Note: the PDK is modified. The flow below ran on IHP SG13G2 with a modified .lib file, in which the cells' delays, pin capacitances and power were randomly rescaled. The results are therefore not those of the original IHP SG13G2. The other PDK files (.lef, .gds, wire RC) are unchanged.

===== config.mk =====
export PLATFORM = ihp-sg13g2
export DESIGN_NAME = sdram_ar_ctrl
export DESIGN_NICKNAME = d
export VERILOG_FILES = /design/src/rtl/sdram_ar_ctrl.sv
export SDC_FILE = /design/constraint.sdc
export NUM_CORES = 1
export LEC_CHECK = 0
export BUFFER_PORTS_ARGS = -buffer_cell sg13g2_buf_2
export CAP_MARGIN = 5
export CORE_MARGIN = 17
export CORE_UTILIZATION = 50
export CTS_BUF_LIST = sg13g2_buf_16
export DETAILED_ROUTE_END_ITERATION = 10
export LIB_FILES = /design/modified/sg13g2_stdcell_typ_1p20V_25C.lib
export PLACE_DENSITY = 0.74
export SKIP_LAST_GASP = 1
export SYNTH_ARGS = -nofsm -noshare
export SYNTH_HDL_FRONTEND = slang
export SYNTH_SLANG_ARGS = --single-unit

===== constraint.sdc =====
create_clock -name sys_clk -period 2.1 [get_ports sys_clk]
set_input_delay 0.42 -clock sys_clk [delete_from_list [all_inputs] [get_ports sys_clk]]
set_output_delay 0.42 -clock sys_clk [all_outputs]
set_load 0.01 [all_outputs]

===== src/rtl/sdram_ar_ctrl.sv =====
// SDRAM auto-refresh controller: interval timer with refresh debt, bus request,
// and a granted PRECHARGE-all followed by a burst of AUTO REFRESH commands.
module sdram_ar_ctrl #(
  parameter int REF_INTERVAL = 750,
  parameter int T_RP         = 2,
  parameter int T_RFC        = 7,
  parameter int REF_BURST    = 1,
  parameter int MAX_DEBT     = 8,
  parameter int URGENT_THR   = 4,
  parameter int ADDR_W       = 12,
  parameter int BA_W         = 2
) (
  input  logic                              sys_clk,
  input  logic                              sys_rst,
  input  logic                              init_done,
  input  logic                              ar_en,
  output logic                              ar_req,
  output logic                              ar_urgent,
  output logic                              ar_end,
  output logic                              ar_busy,
  output logic [3:0]                        ar_cmdo,
  output logic [BA_W-1:0]                   ar_bao,
  output logic [ADDR_W-1:0]                 ar_addro,
  output logic [$clog2(MAX_DEBT+1)-1:0]     ref_debt,
  output logic                              ref_overrun,
  output logic [2:0]                        ar_state
);

  localparam int DEBT_W   = $clog2(MAX_DEBT + 1);
  localparam int CNT_W    = $clog2(REF_INTERVAL);
  localparam int WAIT_MAX = (T_RP > T_RFC) ? T_RP : T_RFC;
  localparam int WAIT_W   = $clog2(WAIT_MAX + 1);
  localparam int BURST_W  = $clog2(REF_BURST + 1);

  localparam logic [CNT_W-1:0]   CNT_LAST  = CNT_W'(REF_INTERVAL - 1);
  localparam logic [DEBT_W-1:0]  DEBT_MAX  = DEBT_W'(MAX_DEBT);
  localparam logic [DEBT_W-1:0]  DEBT_URG  = DEBT_W'(URGENT_THR);
  localparam logic [WAIT_W-1:0]  RP_LOAD   = WAIT_W'((T_RP > 1) ? T_RP - 2 : 0);
  localparam logic [WAIT_W-1:0]  RFC_LOAD  = WAIT_W'((T_RFC > 1) ? T_RFC - 2 : 0);
  localparam logic [BURST_W-1:0] BURST_MAX = BURST_W'(REF_BURST);
  localparam logic [ADDR_W-1:0]  ADDR_A10  = ADDR_W'(1) << 10;

  localparam logic [3:0] CMD_NOP  = 4'b0111;
  localparam logic [3:0] CMD_PRE  = 4'b0010;
  localparam logic [3:0] CMD_AREF = 4'b0001;

  typedef enum logic [2:0] {
    S_IDLE = 3'd0,
    S_PRE  = 3'd1,
    S_TRP  = 3'd2,
    S_AREF = 3'd3,
    S_TRFC = 3'd4,
    S_DONE = 3'd5
  } state_t;

  state_t               state_q, state_d;
  logic [CNT_W-1:0]     cnt_q, cnt_d;
  logic [DEBT_W-1:0]    debt_q, debt_d;
  logic [WAIT_W-1:0]    wait_q, wait_d;
  logic [BURST_W-1:0]   burst_q, burst_d;
  logic [3:0]           cmd_q, cmd_d;
  logic [ADDR_W-1:0]    addr_q, addr_d;
  logic                 end_q, end_d;
  logic                 ovr_q, ovr_d;
  logic                 req_q, urg_q, busy_q;
  logic                 tick, aref;

  always_comb begin
    tick    = init_done && (cnt_q == CNT_LAST);
    aref    = (state_q == S_AREF);
    cnt_d   = tick ? '0 : cnt_q + CNT_W'(1);
    debt_d  = debt_q;
    ovr_d   = ovr_q | (tick && (debt_q == DEBT_MAX));
    // A tick and an AUTO REFRESH in the same cycle cancel out.
    if (tick && !aref && (debt_q != DEBT_MAX)) begin
      debt_d = debt_q + DEBT_W'(1);
    end else if (aref && !tick && (debt_q != '0)) begin
      debt_d = debt_q - DEBT_W'(1);
    end

    state_d = state_q;
    wait_d  = wait_q;
    burst_d = burst_q;
    cmd_d   = CMD_NOP;
    addr_d  = '0;
    end_d   = 1'b0;
    case (state_q)
      S_IDLE: begin
        if (ar_en && (debt_q != '0)) begin
          state_d = S_PRE;
          cmd_d   = CMD_PRE;
          addr_d  = ADDR_A10;
        end
      end
      S_PRE: begin
        burst_d = '0;
        if (T_RP == 1) begin
          state_d = S_AREF;
          cmd_d   = CMD_AREF;
        end else begin
          state_d = S_TRP;
          wait_d  = RP_LOAD;
        end
      end
      S_TRP: begin
        if (wait_q == '0) begin
          state_d = S_AREF;
          cmd_d   = CMD_AREF;
        end else begin
          wait_d = wait_q - WAIT_W'(1);
        end
      end
      S_AREF: begin
        burst_d = burst_q + BURST_W'(1);
        if (T_RFC > 1) begin
          state_d = S_TRFC;
          wait_d  = RFC_LOAD;
        end else if ((burst_d < BURST_MAX) && (debt_d != '0)) begin
          state_d = S_AREF;
          cmd_d   = CMD_AREF;
        end else begin
          state_d = S_DONE;
          end_d   = 1'b1;
        end
      end
      S_TRFC: begin
        if (wait_q != '0) begin
          wait_d = wait_q - WAIT_W'(1);
        end else if ((burst_q < BURST_MAX) && (debt_q != '0)) begin
          state_d = S_AREF;
          cmd_d   = CMD_AREF;
        end else begin
          state_d = S_DONE;
          end_d   = 1'b1;
        end
      end
      S_DONE:  state_d = S_IDLE;
      default: state_d = S_IDLE;
    endcase

    // Losing initialisation abandons any refresh work and the accrued debt.
    if (!init_done) begin
      state_d = S_IDLE;
      cnt_d   = '0;
      debt_d  = '0;
      wait_d  = '0;
      burst_d = '0;
      cmd_d   = CMD_NOP;
      addr_d  = '0;
      end_d   = 1'b0;
    end
  end

  always_ff @(posedge sys_clk) begin
    if (sys_rst) begin
      state_q <= S_IDLE;
      cnt_q   <= '0;
      debt_q  <= '0;
      wait_q  <= '0;
      burst_q <= '0;
      cmd_q   <= CMD_NOP;
      addr_q  <= '0;
      end_q   <= 1'b0;
      ovr_q   <= 1'b0;
      req_q   <= 1'b0;
      urg_q   <= 1'b0;
      busy_q  <= 1'b0;
    end else begin
      state_q <= state_d;
      cnt_q   <= cnt_d;
      debt_q  <= debt_d;
      wait_q  <= wait_d;
      burst_q <= burst_d;
      cmd_q   <= cmd_d;
      addr_q  <= addr_d;
      end_q   <= end_d;
      ovr_q   <= ovr_d;
      req_q   <= (state_d == S_IDLE) && (debt_d != '0);
      urg_q   <= (debt_d >= DEBT_URG);
      busy_q  <= (state_d != S_IDLE);
    end
  end

  assign ar_req      = req_q;
  assign ar_urgent   = urg_q;
  assign ar_end      = end_q;
  assign ar_busy     = busy_q;
  assign ar_cmdo     = cmd_q;
  assign ar_bao      = '0;
  assign ar_addro    = addr_q;
  assign ref_debt    = debt_q;
  assign ref_overrun = ovr_q;
  assign ar_state    = state_q;

endmodule


===== ihp-sg13g2_excerpts/config.mk =====
# Excerpt of ihp-sg13g2/config.mk
# A value set with ?= is a default, which the design's own settings replace.
export DONT_USE_CELLS += \
sg13g2_lgcp_1 \
sg13g2_sighold \
sg13g2_slgcp_1 \
sg13g2_dfrbp_2
export IO_PLACER_V ?= Metal2
export IO_PLACER_H ?= Metal3
export MIN_ROUTING_LAYER    ?= Metal2
export MAX_ROUTING_LAYER    ?= Metal5

===== ihp-sg13g2_excerpts/tech.lef =====
# Excerpt of ihp-sg13g2/lef/sg13g2_tech.lef
LAYER Metal1
  TYPE ROUTING ;
  DIRECTION HORIZONTAL ;
  PITCH 0.42 ;
  WIDTH 0.16 ;
END Metal1
LAYER Metal2
  TYPE ROUTING ;
  DIRECTION VERTICAL ;
  PITCH 0.48 ;
  WIDTH 0.20 ;
END Metal2
LAYER Metal3
  TYPE ROUTING ;
  DIRECTION HORIZONTAL ;
  PITCH 0.42 ;
  WIDTH 0.20 ;
END Metal3
LAYER Metal4
  TYPE ROUTING ;
  DIRECTION VERTICAL ;
  PITCH 0.48 ;
  WIDTH 0.20 ;
END Metal4
LAYER Metal5
  TYPE ROUTING ;
  DIRECTION HORIZONTAL ;
  PITCH 0.42 ;
  WIDTH 0.20 ;
END Metal5
# Excerpt of ihp-sg13g2/lef/sg13g2_stdcell.lef
SITE CoreSite
  CLASS CORE ;
  SIZE 0.48 BY 3.78 ;
END CoreSite

===== ihp-sg13g2_excerpts/setRC.tcl =====
# Excerpt of ihp-sg13g2/setRC.tcl
# Resistance in kohm and capacitance in pF, per um of wire. Final timing uses extracted values instead.
set_layer_rc -layer Metal2 -resistance 2.53519E-03 -capacitance 1.69121E-04
set_layer_rc -layer Metal3 -resistance 1.54329E-03 -capacitance 1.82832E-04
set_layer_rc -layer Metal4 -resistance 6.31424E-04 -capacitance 1.66454E-04
set_layer_rc -layer Metal5 -resistance 6.84051E-04 -capacitance 8.57431E-05
set_wire_rc -signal -resistance 2.07259E-03 -capacitance 1.73072E-04
set_wire_rc -clock -resistance 2.48603E-03 -capacitance 1.44812E-04

===== ihp-sg13g2_excerpts/modified/cells.lib =====
/* modified .lib (not the original values) */
/* Excerpt of the modified library that the flow read. Cells: for some kinds of gate, the type with
   the most instances after synthesis of run 1. Some cells of the worst setup path after layout of
   run 1 are included. Some of that path's arcs have their delay table, with only the index points
   near the path's slews and loads. Further tables are examples, with their first few index points
   only. Everything else is left out. */
/* /design/modified/sg13g2_stdcell_typ_1p20V_25C.lib (modified) */
library (sg13g2_stdcell_typ_1p20V_25C) {
  delay_model : table_lookup;
  capacitive_load_unit (1,pf);
  leakage_power_unit : "1pW";
  time_unit : "1ns";
  voltage_unit : "1V";
  input_threshold_pct_fall : 50;
  input_threshold_pct_rise : 50;
  nom_voltage : 1.2;
  output_threshold_pct_fall : 50;
  output_threshold_pct_rise : 50;
  slew_lower_threshold_pct_fall : 20;
  slew_lower_threshold_pct_rise : 20;
  slew_upper_threshold_pct_fall : 80;
  slew_upper_threshold_pct_rise : 80;
  power_lut_template (POWER_7x7ds1) {
    variable_1 : input_transition_time;
    variable_2 : total_output_net_capacitance;
  }
  lu_table_template (TIMING_DELAY_7x7ds1) {
    variable_1 : input_net_transition;
    variable_2 : total_output_net_capacitance;
  }
  power_lut_template (passive_POWER_7x1ds1) {
    variable_1 : input_transition_time;
  }
  cell (sg13g2_a21oi_1) {
    area : 9.072;
    cell_leakage_power : 77.8444;
    pin (Y) {
      direction : "output";
      function : "!((A1*A2)+B1)";
      max_capacitance : 0.3;
      timing () {
        related_pin : "A1";
        timing_sense : negative_unate;
        timing_type : combinational;
        cell_fall (TIMING_DELAY_7x7ds1) {
          index_1 ("0.0186, 0.0966, 0.174");
          index_2 ("0.001, 0.0234, 0.039");
          values ( \
            "0.0505436, 0.171875, 0.253828", \
            "0.0878497, 0.225647, 0.30834", \
            "0.111189, 0.272942, 0.360236" \
          );
        }
      }
    }
    pin (A1) {
      direction : "input";
      capacitance : 0.00210974;
    }
    pin (A2) {
      direction : "input";
      capacitance : 0.00213464;
    }
    pin (B1) {
      direction : "input";
      capacitance : 0.0020148;
    }
  }
  cell (sg13g2_and2_1) {
    area : 9.072;
    pin (X) {
      direction : "output";
      function : "(A*B)";
      max_capacitance : 0.3;
      timing () {
        related_pin : "A";
        timing_sense : positive_unate;
        timing_type : combinational;
        cell_rise (TIMING_DELAY_7x7ds1) {
          index_1 ("0.0966, 0.174");
          index_2 ("0.001, 0.0234, 0.039");
          values ( \
            "0.171368, 0.292746, 0.368657", \
            "0.208123, 0.330939, 0.407244" \
          );
        }
      }
    }
    pin (A) {
      direction : "input";
      capacitance : 0.00239001;
    }
    pin (B) {
      direction : "input";
      capacitance : 0.00238395;
    }
  }
  cell (sg13g2_and3_1) {
    area : 12.7008;
    cell_leakage_power : 93.8637;
    pin (X) {
      direction : "output";
      function : "(A*B*C)";
      max_capacitance : 0.3;
    }
    pin (A) {
      direction : "input";
      capacitance : 0.00238358;
    }
    pin (B) {
      direction : "input";
      capacitance : 0.00236355;
    }
    pin (C) {
      direction : "input";
      capacitance : 0.00237113;
    }
  }
  cell (sg13g2_buf_1) {
    area : 7.2576;
    cell_leakage_power : 124.658;
    pin (X) {
      direction : "output";
      function : "A";
      max_capacitance : 0.3;
      timing () {
        related_pin : "A";
        timing_sense : positive_unate;
        timing_type : combinational;
        cell_rise (TIMING_DELAY_7x7ds1) {
          index_1 ("0.174, 0.3294");
          index_2 ("0.001, 0.0234, 0.039");
          values ( \
            "0.105864, 0.174195, 0.21863", \
            "0.135566, 0.206758, 0.25111" \
          );
        }
      }
      internal_power () {
        related_pin : "A";
        rise_power (POWER_7x7ds1) {
          index_1 ("0.0186, 0.0966, 0.174");
          index_2 ("0.001, 0.0234");
          values ( \
            "0.00571442, 0.00612442", \
            "0.00544305, 0.00577911", \
            "0.00548104, 0.00572757" \
          );
        }
      }
    }
    pin (A) {
      direction : "input";
      capacitance : 0.00208232;
    }
  }
  cell (sg13g2_dfrbpq_1) {
    area : 48.9888;
    cell_leakage_power : 387.992;
    pin (Q) {
      direction : "output";
      function : "IQ";
      max_capacitance : 0.3;
      timing () {
        related_pin : "CLK";
        timing_sense : non_unate;
        timing_type : rising_edge;
        cell_rise (TIMING_DELAY_7x7ds1) {
          index_1 ("0.0186, 0.0966");
          index_2 ("0.001, 0.0234, 0.039");
          values ( \
            "0.212584, 0.301316, 0.360226", \
            "0.263681, 0.353195, 0.412262" \
          );
        }
      }
    }
    pin (CLK) {
      direction : "input";
      capacitance : 0.00218805;
      internal_power () {
        rise_power (passive_POWER_7x1ds1) {
          index_1 ("0.0186, 0.0966, 0.174");
          values ( \
            "0.0194424, 0.0187625, 0.0188089" \
          );
        }
      }
    }
    pin (D) {
      direction : "input";
      capacitance : 0.0011215;
    }
    pin (RESET_B) {
      direction : "input";
      capacitance : 0.00401846;
    }
    ff (IQ,IQN) {
      clear : "RESET_B'";
      clocked_on : "CLK";
      next_state : "D";
    }
  }
  cell (sg13g2_inv_1) {
    area : 5.4432;
    cell_leakage_power : 67.4134;
    pin (Y) {
      direction : "output";
      function : "!(A)";
      max_capacitance : 0.3;
      timing () {
        related_pin : "A";
        timing_sense : negative_unate;
        timing_type : combinational;
        cell_rise (TIMING_DELAY_7x7ds1) {
          index_1 ("0.0186, 0.0966, 0.174");
          index_2 ("0.001, 0.0234, 0.039");
          values ( \
            "0.0302301, 0.124798, 0.188361", \
            "0.0585551, 0.187247, 0.253343", \
            "0.0727052, 0.236714, 0.310518" \
          );
        }
      }
    }
    pin (A) {
      direction : "input";
      capacitance : 0.00246601;
    }
  }
  cell (sg13g2_mux2_1) {
    area : 18.144;
    cell_leakage_power : 150.267;
    pin (X) {
      direction : "output";
      function : "(!S*A0)+(S*A1)";
      max_capacitance : 0.3;
      timing () {
        related_pin : "A1";
        timing_sense : positive_unate;
        timing_type : combinational;
        cell_fall (TIMING_DELAY_7x7ds1) {
          index_1 ("0.0186, 0.0966");
          index_2 ("0.001, 0.0234");
          values ( \
            "0.1484, 0.262805", \
            "0.196873, 0.312789" \
          );
        }
      }
    }
    pin (A0) {
      direction : "input";
      capacitance : 0.00297519;
    }
    pin (A1) {
      direction : "input";
      capacitance : 0.00308653;
    }
    pin (S) {
      direction : "input";
      capacitance : 0.00540383;
    }
  }
  cell (sg13g2_nand2_1) {
    area : 7.2576;
    cell_leakage_power : 50.3723;
    pin (Y) {
      direction : "output";
      function : "!(A*B)";
      max_capacitance : 0.3;
    }
    pin (A) {
      direction : "input";
      capacitance : 0.0026262;
    }
    pin (B) {
      direction : "input";
      capacitance : 0.00271009;
    }
  }
  cell (sg13g2_nand3_1) {
    area : 9.072;
    pin (Y) {
      direction : "output";
      function : "!(A*B*C)";
      max_capacitance : 0.3;
      timing () {
        related_pin : "A";
        timing_sense : negative_unate;
        timing_type : combinational;
        cell_fall (TIMING_DELAY_7x7ds1) {
          index_1 ("0.0966, 0.174");
          index_2 ("0.001, 0.0234, 0.039");
          values ( \
            "0.102742, 0.32128, 0.459798", \
            "0.126737, 0.373447, 0.514706" \
          );
        }
      }
    }
    pin (A) {
      direction : "input";
      capacitance : 0.00262059;
    }
    pin (B) {
      direction : "input";
      capacitance : 0.00273864;
    }
    pin (C) {
      direction : "input";
      capacitance : 0.00271104;
    }
  }
  cell (sg13g2_nor2_1) {
    area : 7.2576;
    cell_leakage_power : 57.2172;
    pin (Y) {
      direction : "output";
      function : "!(A+B)";
      max_capacitance : 0.3;
      internal_power () {
        related_pin : "B";
        rise_power (POWER_7x7ds1) {
          index_1 ("0.0186, 0.0966, 0.174");
          index_2 ("0.001, 0.0234, 0.039");
          values ( \
            "0.00294143, 0.0034916, 0.0034949", \
            "0.00283158, 0.00315806, 0.00320483", \
            "0.0030345, 0.00312893, 0.003154" \
          );
        }
      }
    }
    pin (A) {
      direction : "input";
      capacitance : 0.0022197;
    }
    pin (B) {
      direction : "input";
      capacitance : 0.00213091;
    }
  }
  cell (sg13g2_nor4_2) {
    area : 21.7728;
    pin (Y) {
      direction : "output";
      function : "!(A+B+C+D)";
      max_capacitance : 0.6;
      timing () {
        related_pin : "B";
        timing_sense : negative_unate;
        timing_type : combinational;
        cell_rise (TIMING_DELAY_7x7ds1) {
          index_1 ("0.0966, 0.174, 0.3294, 0.6408");
          index_2 ("0.001, 0.0468");
          values ( \
            "0.234554, 0.726076", \
            "0.263946, 0.763873", \
            "0.304442, 0.835544", \
            "0.353305, 0.963064" \
          );
        }
      }
    }
    pin (A) {
      direction : "input";
      capacitance : 0.00420398;
    }
    pin (B) {
      direction : "input";
      capacitance : 0.00417353;
    }
    pin (C) {
      direction : "input";
      capacitance : 0.0041406;
    }
    pin (D) {
      direction : "input";
      capacitance : 0.0040398;
    }
  }
  cell (sg13g2_o21ai_1) {
    area : 9.072;
    cell_leakage_power : 91.1808;
    pin (Y) {
      direction : "output";
      function : "!((A1+A2)*B1)";
      max_capacitance : 0.3;
      timing () {
        related_pin : "A1";
        timing_sense : negative_unate;
        timing_type : combinational;
        cell_rise (TIMING_DELAY_7x7ds1) {
          index_1 ("0.0186, 0.0966");
          index_2 ("0.001, 0.0234");
          values ( \
            "0.0862255, 0.288479", \
            "0.122999, 0.330281" \
          );
        }
      }
    }
    pin (A1) {
      direction : "input";
      capacitance : 0.00256238;
    }
    pin (A2) {
      direction : "input";
      capacitance : 0.00253886;
    }
    pin (B1) {
      direction : "input";
      capacitance : 0.00243932;
    }
  }
  cell (sg13g2_or2_1) {
    area : 9.072;
    cell_leakage_power : 90.767;
    pin (X) {
      direction : "output";
      function : "(A+B)";
      max_capacitance : 0.3;
      timing () {
        related_pin : "A";
        timing_sense : positive_unate;
        timing_type : combinational;
        cell_rise (TIMING_DELAY_7x7ds1) {
          index_1 ("0.0186, 0.0966, 0.174");
          index_2 ("0.001, 0.0234, 0.039");
          values ( \
            "0.0721494, 0.156596, 0.212191", \
            "0.119719, 0.204836, 0.260498", \
            "0.150396, 0.236626, 0.292236" \
          );
        }
      }
    }
    pin (A) {
      direction : "input";
      capacitance : 0.00204906;
    }
    pin (B) {
      direction : "input";
      capacitance : 0.00190661;
    }
  }
  cell (sg13g2_tiehi) {
    area : 7.2576;
    cell_leakage_power : 58.6468;
    pin (L_HI) {
      direction : "output";
      function : "1";
    }
  }
  cell (sg13g2_xor2_1) {
    area : 14.5152;
    cell_leakage_power : 221.78;
    pin (X) {
      direction : "output";
      function : "(A^B)";
      max_capacitance : 0.3;
      timing () {
        related_pin : "A";
        timing_sense : non_unate;
        timing_type : combinational;
        cell_rise (TIMING_DELAY_7x7ds1) {
          index_1 ("0.0186, 0.0966, 0.174");
          index_2 ("0.001, 0.0234, 0.039");
          values ( \
            "0.106294, 0.345107, 0.50867", \
            "0.158085, 0.405018, 0.569113", \
            "0.189779, 0.45545, 0.620919" \
          );
        }
      }
    }
    pin (A) {
      direction : "input";
      capacitance : 0.0052282;
    }
    pin (B) {
      direction : "input";
      capacitance : 0.00467341;
    }
  }
}

The following results are with the modified .lib, not the original.
======== Cells and area after synthesis of run 1, for the excerpt's cell types ========
cells by type
  cell              number  area (um^2)
  dfrbpq_1          30      1469.7
  nor2_1            30      217.7
  buf_1             20      145.2
  nand2_1           18      130.6
  a21oi_1           13      117.9
  xor2_1            6       87.1
  nand3_1           6       54.4
  o21ai_1           6       54.4
  inv_1             6       32.7
  and3_1            3       38.1
  mux2_1            2       36.3
  or2_1             2       18.1
  nor4_2            1       21.8
  and2_1            1       9.1
  tiehi             1       7.3
  other types (13)  48      528.0
  all cells         193     2968.4

======== Worst setup path after layout of run 1, arc by arc ========
Extracted parasitics: loads include the wires, and delays are computed at the effective capacitance, not at the whole load.
start of the path
  kind .................................... reg-to-reg
  clock arrival at the launching flip-flop .. 0.1568 ns
arcs
  cell      timing arc  edges         input wire delay (ns)  slew at the input (ns)  load (pF)  cell delay (ns)  output arrival (ns)
  dfrbpq_1  CLK -> Q    rise -> rise  0.0000                 0.0197                  0.0204     0.2899           0.4467
  nand3_1   A -> Y      rise -> fall  0.0002                 0.1224                  0.0139     0.2417           0.6886
  nor4_2    B -> Y      fall -> rise  0.0002                 0.2146                  0.0121     0.3977           1.0865
  buf_1     A -> X      rise -> rise  0.0001                 0.3049                  0.0230     0.2002           1.2869
  and2_1    A -> X      rise -> rise  0.0004                 0.1047                  0.0076     0.2112           1.4985
  a21oi_1   A1 -> Y     rise -> fall  0.0001                 0.0789                  0.0043     0.0992           1.5978
  mux2_1    A1 -> X     fall -> fall  0.0000                 0.0695                  0.0039     0.1947           1.7926
  a21oi_1   A2 -> Y     fall -> rise  0.0000                 0.0584                  0.0025     0.1002           1.8927
at the end point
  arrival ................................. 1.8928 ns
  data required time ...................... 2.0786 ns
  slack ................................... 0.1859 ns

The following results are with the modified .lib, not the original.
==> results of run 1 <==
## area by class of cell
cell class | instances | area [µm²] | area share, %
flip-flops and latches | 30 | 1470 | 38.0
multi-input cells | 135 | 1310 | 33.8
clock buffers | 9 | 408 | 10.6
tie cells | 44 | 319 | 8.26
repair buffers | 39 | 318 | 8.22
inverters | 6 | 32.7 | 0.845
clock inverters | 2 | 10.9 | 0.282
## flip-flops by register name (all words and copies together) (netlist names), 3 cells and up
| register | count |
|---|---|
| ref_debt | 4 |
| cnt_q | 10 |
| ar_state | 3 |
| ar_cmdo | 3 |
| wait_q | 3 |
## metrics by stage
stage                     util, %  cells  hold slack (ns)
final                        70.5    265            0.441
after global routing         70.5    265            0.442
after global placement       62.7    253            0.447
after CTS                    70.4    264            0.446
after detailed placement     62.7    253            0.453
after floorplan                 -    235            0.402
## worst max-delay path, stage by stage, from the launching register on
cell,delay [ns]
dfrbpq_1,0.29
nand3_1,0.24
nor4_2,0.40
buf_1,0.20
and2_1,0.21
a21oi_1,0.10
mux2_1,0.19
a21oi_1,0.10
## worst max-delay path by stage
stage / to / start / depth (start not counted)
floorplan: ar_req / init_done / 6
global placement: ar_req / init_done / 8
detailed placement: ref_debt[2] / init_done / 8
CTS: ref_debt[2] / cnt_q[1] / 7
global route: ref_debt[1] / cnt_q[0] / 7
finish: ref_debt[2] / cnt_q[0] / 7
## report_power, final
group	internal [mW]	total (mW)	switching, mW
Combinational	0.00501	0.0237	0.0187
Clock	0.624	0.809	0.186
Sequential	1.35	1.35	0.00127
Total	1.98	2.19	0.206
## metal layers
metal / part of all wire [%] / track usage (%) / vias up / wire [µm]
Metal1: - / - / 760 / -
Metal2: 54 / 15.9 / 554 / 2740
Metal3: 44 / 9.56 / 16 / 2230
Metal4: 1.8 / 0 / 0 / 91
Metal5: 0 / 0 / - / 0
## what timing repair did
item | in CTS | in global routing
resized for setup | 0 | 0
endpoints found under the setup margin | 0 | 1
setup buffers | 0 | 1
## layout by cell type (no fill, tap or decap), types with 4 or more instances in the layout
cell,count
nor2_1,30
dfrbpq_1,30
tiehi,30
buf_1,20
buf_2,19
nand2_1,18
tielo,14
a21oi_1,13
nor3_1,11
buf_16,9
inv_1,8
nand2b_1,7
nand3_1,6
o21ai_1,6
xor2_1,6
nand3b_1,5
xnor2_1,4
nor2b_1,4
a21o_1,4
nand4_1,4
## Yosys cell counts
master,instances,area share (%)
nand3b_1,5,2.1
nand2_1,18,4.4
nand4_1,4,1.5
nor2_2,1,0.37
nand3_1,6,1.8
or2_1,2,0.61
buf_1,20,4.9
a221oi_1,3,1.5
mux2_1,2,1.2
nand2b_1,7,2.1
nor2_1,30,7.3
nor3_1,11,3.4
nor2b_1,4,1.2
tiehi,1,0.24
nor4_1,2,0.73
inv_1,6,1.1
or3_2,1,0.49
xor2_1,6,2.9
tielo,1,0.24
or4_1,1,0.49
nor4_2,1,0.73
and3_1,3,1.3
a21oi_1,13,4.0
and2_1,1,0.31
a21o_1,4,1.7
xnor2_1,4,2.0
o21ai_1,6,1.8
dfrbpq_1,30,50
## kinds of logic after synthesis
logic type / after synthesis / synth area share, %
buf+inv: 26 / 5.99
simple gates: 97 / 28.9
compound gates: 26 / 8.99
xor+xnor: 10 / 4.89
flops: 30 / 49.5
mux: 2 / 1.22
other cells: 2 / 0.489
==> flow_summary.json, run 1 <==
{
  "cp-start-kind": "register",
  "max-slew-margin-rel_pct": 84.6,
  "io_pins": 34,
  "min_period_ns": 1.91,
  "pre_cts_ws_ns": 0.118,
  "yosysWarnings": 1,
  "cts_buffers": 9,
  "critical_path_class": "reg -> reg",
  "clock_sinks": 30,
  "avgViaCountPerCell": 5.02,
  "vias": 1330,
  "reg2reg_from": "cnt_q[0]",
  "hold_end": "ref_overrun",
  "ir_drop_v": 0.00448,
  "p_leak_nw": 119,
  "finalCritPeriodShare_pct": 91.1,
  "clk_path_buf_depth": 2,
  "clock-root-buffer": "buf_16",
  "r2r_end": "ref_debt[2]",
  "reg2reg_slack_ns": 0.19,
  "port_buffers": 19,
  "area_delta_synth_final_pct": 30.2,
  "drive_above_1_share_pct": 11.7,
  "fp-row-count": 19,
  "cap_viol_max_count": 0,
  "fin_area_um2": 3860,
  "die_y_um": 111,
  "finalSetupViolations": 0,
  "drt_iter0_drc": 89,
  "n_fill_cell": 267,
  "gp_congestion": 0.501,
  "avgSynthCellArea_um2": 15.4,
  "tapCellCount": 0,
  "rr_worst_depth": 7,
  "status": "finished clean",
  "layout.nets": 269,
  "wl_per_cell_um": 19.1,
  "required_ns": 2.08,
  "fanout_violations": 0,
  "hp-start": "sys_rst",
  "max_freq_mhz": 522,
  "cts_htree_levels": 3,
  "cp.arrival_ns": 1.89,
  "die_x_um": 111,
  "grt_max_degree": 9,
  "dpl_cell_area_um2": 3440,
  "tightest_slew_ns": 0.386,
  "critPathMaxFanout": 7,
  "endpoint_kind": "register",
  "grt-ovfl-total": 0,
  "die_area_um2": 12300,
  "cts_tree": "done",
  "setup-tns-final_ns": 0,
  "hpwl_um": 3890,
  "finalClockSkew_ns": 0.00527,
  "hold_depth": 2,
  "start_util_pct": 54.2,
  "final_antenna_net_count": 0,
  "grt_pass1_vias": 1374,
  "hold_buffers": 0,
  "path_clk_slew_ns": 0.02,
  "antenna_cells": 0,
  "drc": 0,
  "antenna_found_initial": 0,
  "grt_setup_unrepaired": "no",
  "hold_viol": 0,
  "power.density_nw_per_um2": 566,
  "gr-usage-all-layers_pct": 6.17,
  "syn_inst": 193,
  "synth.yosys.seq_area_share_pct": 49.5,
  "coreArea_um2": 5480,
  "fin_ws_ns": 0.186,
  "hp-class": "in -> reg",
  "power_mw": 2.19,
  "drtPass1Iterations": 4,
  "totalWireLength_um": 5060,
  "netlist_area_um2": 2970,
  "worstSkewPairLatency_ns": 0.16,
  "slew_viol_final": 0,
  "ys_seq_elements": 30,
  "synth.distinct_cells": 28,
  "grt_pass1_wl_um": 8260
}
Power figures use the tool's default switching activity.
==> run 2: changes to the inputs <==
Settings changed: CELL_PAD_IN_SITES_DETAIL_PLACEMENT set to 0, CELL_PAD_IN_SITES_GLOBAL_PLACEMENT set to 2, CORE_UTILIZATION 50 to 35, PLACE_DENSITY 0.74 to 0.83.
The following results are with the modified .lib, not the original.
==> flow_summary.json, run 2 (same netlist as run 1, synthesis figures left out) <==
{
  "grt_setup_unrepaired": "no",
  "cts_buffers": 9,
  "clock-root-buffer": "buf_16",
  "metal3_wirelength_um": 2280,
  "critPathBufInv": 0,
  "vias": 1357,
  "fanout_violations": 0,
  "multiInputGateArea_um2": 1310,
  "hold_viol": 0,
  "setup-tns-final_ns": 0,
  "grt_pass1_vias": 1356,
  "critical_path_class": "reg -> reg",
  "reg2reg_from": "cnt_q[0]",
  "largest_reg_flops": 10,
  "crit_slowest_cell": "and3_1",
  "cts_resized": 0,
  "start_util_pct": 37.2,
  "required_ns": 2.06,
  "endpoint_kind": "register",
  "port_buffers": 19,
  "drt_iter0_drc": 54,
  "coreArea_um2": 7970,
  "hold_end": "ref_overrun",
  "max-slew-margin-rel_pct": 82.4,
  "area_delta_synth_final_pct": 30.4,
  "clk_path_buf_depth": 2,
  "die_area_um2": 15900,
  "finalClockSkew_ns": 0.00129,
  "gr-usage-all-layers_pct": 4.92,
  "avgViaCountPerCell": 5.10,
  "grt_pass1_wl_um": 8110,
  "cts_htree_levels": 3,
  "hp-class": "in -> reg",
  "worst_hold_slack_ns": 0.443,
  "metal2Wirelength_um": 2860,
  "ir_drop_v": 0.00440,
  "final_cell_mix": "30 x nor2_1, 30 x dfrbpq_1, 30 x tiehi",
  "placed_cells": 255,
  "drtPass1Iterations": 4,
  "drc": 0,
  "rr_worst_depth": 6,
  "top_register": "cnt_q",
  "wl_per_cell_um": 19.6,
  "finalNonFillerCells": 266,
  "fp-row-count": 23,
  "metal4_length_um": 64,
  "hpwl_um": 4070,
  "status": "finished clean",
  "die_y_um": 126,
  "p_leak_nw": 269,
  "cts_tree": "done",
  "hold_buffers": 0,
  "n_fill_cell": 496,
  "dpl_cell_area_um2": 3450,
  "seqCellArea_um2": 1470,
  "tightest_slew_ns": 0.441,
  "antenna_found_initial": 0,
  "gp_congestion": 0.454,
  "finalSetupViolations": 0,
  "critPathMaxFanout": 5,
  "hold_depth": 2,
  "max_freq_mhz": 540,
  "cp_top_family": "simple AND/OR/NAND/NOR gates",
  "r2r_end": "cnt_q[9]",
  "tapCellCount": 0,
  "worstSkewPairLatency_ns": 0.16,
  "finalCritPeriodShare_pct": 88.1,
  "path_common_cell": "nor2_1",
  "cp_cell_sequence": "nand3_1 -> nor2_1 -> and3_1 -> nand4_1 -> xor2_1 -> nor2_1",
  "clock_sinks": 30,
  "cp.arrival_ns": 1.81,
  "cap_viol_max_count": 0,
  "power.density_nw_per_um2": 566,
  "io_pins": 34,
  "critPathMaxStageDelay_ns": 0.34,
  "grt_max_degree": 9,
  "hp-start": "sys_rst",
  "grt-ovfl-total": 0,
  "cp-start-kind": "register",
  "slew_viol_final": 0,
  "fin_area_um2": 3870,
  "min_period_ns": 1.85,
  "final_antenna_net_count": 0,
  "path_clk_slew_ns": 0.02,
  "drive_above_1_share_pct": 11.7,
  "layout.nets": 270,
  "totalWireLength_um": 5200,
  "antenna_cells": 0,
  "die_x_um": 126,
  "postCtsSetupBuffers": 0,
  "highest_layer": "Metal4",
  "reg2reg_slack_ns": 0.25
}
## run 2: cell type report
class                           instances  area share, %
Clock buffer                            9           10.5
Clock inverter                          2          0.281
Inverter                                6          0.843
Multi-Input combinational cell        135           33.7
Sequential cell                        30           38.0
Tie cell                               44           8.25
Timing Repair Buffer                   40           8.39
## run 2: worst reg2reg max path: cells and delay by family, from the launching register on
family / cells / stage delay, ns
flip-flops: 1 / 0.29
XOR/XNOR: 1 / 0.25
AND/OR/NAND/NOR: 5 / 1.11
## run 2: how the worst max path moves through the flow
stage / from / end / slack [ns] / cells after the start
floorplan: init_done / ar_req / 0.15 / 6
global placement: init_done / ar_req / 0.16 / 8
detailed placement: init_done / ref_debt[2] / 0.14 / 9
CTS: cnt_q[1] / ref_debt[2] / 0.24 / 8
global route: cnt_q[0] / cnt_q[9] / 0.007 / 6
finish: cnt_q[0] / cnt_q[9] / 0.25 / 6
## run 2: metrics by stage
stage | worst slack [ns] | utilization [%] | power, mW
floorplan | 0.148 | - | 1.38
global placement | 0.164 | 43.3 | 1.39
detailed placement | 0.141 | 43.3 | 1.39
CTS | 0.240 | 48.6 | 2.21
global route | 0.00655 | 48.6 | 2.24
finish | 0.249 | 48.6 | 2.19
## run 2: power breakdown
group | internal [mW] | switching [mW] | total (mW)
registers | 1.35 | 0.00132 | 1.35
logic | 0.00530 | 0.0178 | 0.0231
clock network | 0.624 | 0.191 | 0.815
total | 1.98 | 0.210 | 2.19
## run 2: per-layer routing
| layer | track usage [%] | up-vias |
|---|---|---|
| Metal4 | 0 | 0 |
| Metal3 | 7.59 | 13 |
| Metal5 | 0 | - |
| Metal2 | 12.7 | 576 |
| Metal1 | - | 768 |
==> run 3: changes to the inputs <==
Clock period 2.1 ns to 1.73 ns, I/O delays scaled along.
The following results are with the modified .lib, not the original.
==> flow_summary.json, run 3 (same netlist as run 1, synthesis figures left out) <==
{
  "status": "finished clean",
  "top_register": "cnt_q",
  "clock-root-buffer": "buf_16",
  "post-route-util_pct": 51.8,
  "start_util_pct": 37.2,
  "die_x_um": 126,
  "cp_cell_sequence": "nand3_1 -> buf_2 -> nor2_2 -> and3_1 -> nand4_1 -> xor2_1 -> nor2_1",
  "p_int_mw": 2.42,
  "p_seq_share_pct": 61.3,
  "final_common_cell": "buf_1",
  "n_fill_cell": 495,
  "hold_depth": 2,
  "critPathMaxStageDelay_ns": 0.27,
  "grt_max_degree": 9,
  "area_delta_synth_final_pct": 39.0,
  "endpoint_kind": "register",
  "max-slew-margin-rel_pct": 84.4,
  "slew_viol_final": 0,
  "gr-usage-all-layers_pct": 4.79,
  "fin_ws_ns": 0.0235,
  "cp-start-kind": "register",
  "largest_reg_flops": 10,
  "drive_above_1_share_pct": 14.9,
  "tapCellCount": 0,
  "final_antenna_net_count": 0,
  "max_freq_mhz": 586,
  "layout.nets": 294,
  "coreArea_um2": 7970,
  "grt_setup_unrepaired": "yes",
  "pre_cts_ws_ns": -0.0424,
  "fanout_violations": 0,
  "power_frac_clock_pct": 37.5,
  "path_clk_slew_ns": 0.02,
  "drt_iter0_drc": 52,
  "setup-tns-final_ns": 0,
  "min_period_ns": 1.71,
  "power.density_nw_per_um2": 650,
  "hp-start": "sys_rst",
  "cp-startpoint": "cnt_q[0]",
  "final_cell_mix": "39 x buf_1, 30 x tiehi, 28 x nor2_1, 28 x dfrbpq_1, 24 x buf_2",
  "clk_path_buf_depth": 2,
  "power_frac_comb_pct": 1.1,
  "gp_congestion": 0.465,
  "port_buffers": 19,
  "worstSkewPairLatency_ns": 0.16,
  "critPathMaxFanout": 2,
  "totalWireLength_um": 5250,
  "antenna_cells": 0,
  "critical_path_class": "reg -> reg",
  "hpwl_um": 4170,
  "hold_viol": 0,
  "finalSetupViolations": 0,
  "io_pins": 34,
  "cts_tree": "done",
  "hp-class": "in -> reg",
  "antenna_found_initial": 0,
  "grt_pass1_wl_um": 8340,
  "cp.arrival_ns": 1.65,
  "avgViaCountPerCell": 4.79,
  "cap_viol_max_count": 0,
  "cts_htree_levels": 3,
  "drtPass1Iterations": 4,
  "finalCritPeriodShare_pct": 98.6,
  "crit_slowest_cell": "xor2_1",
  "swShare_pct": 9.74,
  "required_ns": 1.67,
  "finalNonFillerCells": 295,
  "die_y_um": 126,
  "wl_per_cell_um": 17.8,
  "finalClockSkew_ns": 0.00112,
  "p_leak_nw": 253,
  "drc": 0,
  "grt_pass1_vias": 1472,
  "fp-row-count": 23,
  "vias": 1414,
  "tightest_slew_ns": 0.390,
  "grt-ovfl-total": 0,
  "clock_sinks": 30,
  "ir_drop_v": 0.00534,
  "cts_buffers": 9,
  "die_area_um2": 15900,
  "placed_cells": 274,
  "reg2reg_from": "cnt_q[0]",
  "rr_worst_depth": 7,
  "p_switching_uw": 261
}
==> run 3: layer usage <==
metal,share of wire [%],track usage (%),wire length [µm]
Metal2,56,12.0,2960
Metal3,43,7.69,2270
Metal4,0.19,0,10
Metal5,0,0,0
==> run 3: worst max-delay path: cells and delay by family, from the launching register on <==
family	cells	cell delay, ns
XOR/XNOR	1	0.27
AND/OR/NAND/NOR	5	0.89
flip-flops	1	0.24
buffers and inverters	1	0.11
==> run 3: layout make-up <==
| type | count | area (µm²) | share of cell area, % |
|---|---|---|---|
| sequential | 30 | 1470 | 35.7 |
| multi-input combinational | 135 | 1330 | 32.2 |
| timing repair buffer | 64 | 524 | 12.7 |
| clock buffer | 9 | 408 | 9.89 |
| tie | 44 | 319 | 7.74 |
| clock inverter | 7 | 38.1 | 0.923 |
| inverter | 6 | 32.7 | 0.792 |
==> run 3: worst paths after layout <==
check	slack, ns	endpoint
max	0.02	cnt_q[9]
min	0.38	ref_overrun
max reg2reg	0.02	cnt_q[9]
min reg2reg	0.46	ref_overrun
==> run 3: repair_timing <==
action / 4_1_cts / 5_1_grt
setup endpoints to repair: 1 / 9
gates cloned: 0 / 0
hold buffers: 0 / 0
gates resized for setup: 1 / 7
setup buffers: 0 / 5
pin swaps: 2 / 12
==> run 3: metrics by stage <==
stage          cell area (µm²)  power (mW)  hold slack (ns)
2_1_floorplan             3270        1.68            0.402
3_3_place_gp              3600        1.68            0.448
3_5_place_dp              3600        1.68            0.459
4_1_cts                   4050        2.70            0.383
5_1_grt                   4130        2.74            0.402
6_report                  4130        2.68            0.380
==> run 3: power groups by stage <==
stage                     clock [mW]  sequential [mW]  combinational (mW)
after detailed placement           0             1.65              0.0287
after global placement             0             1.65              0.0290
final                           1.01             1.64              0.0307
after global routing            1.06             1.64              0.0365
after CTS                       1.03             1.64              0.0289
after floorplan                    0             1.66              0.0245
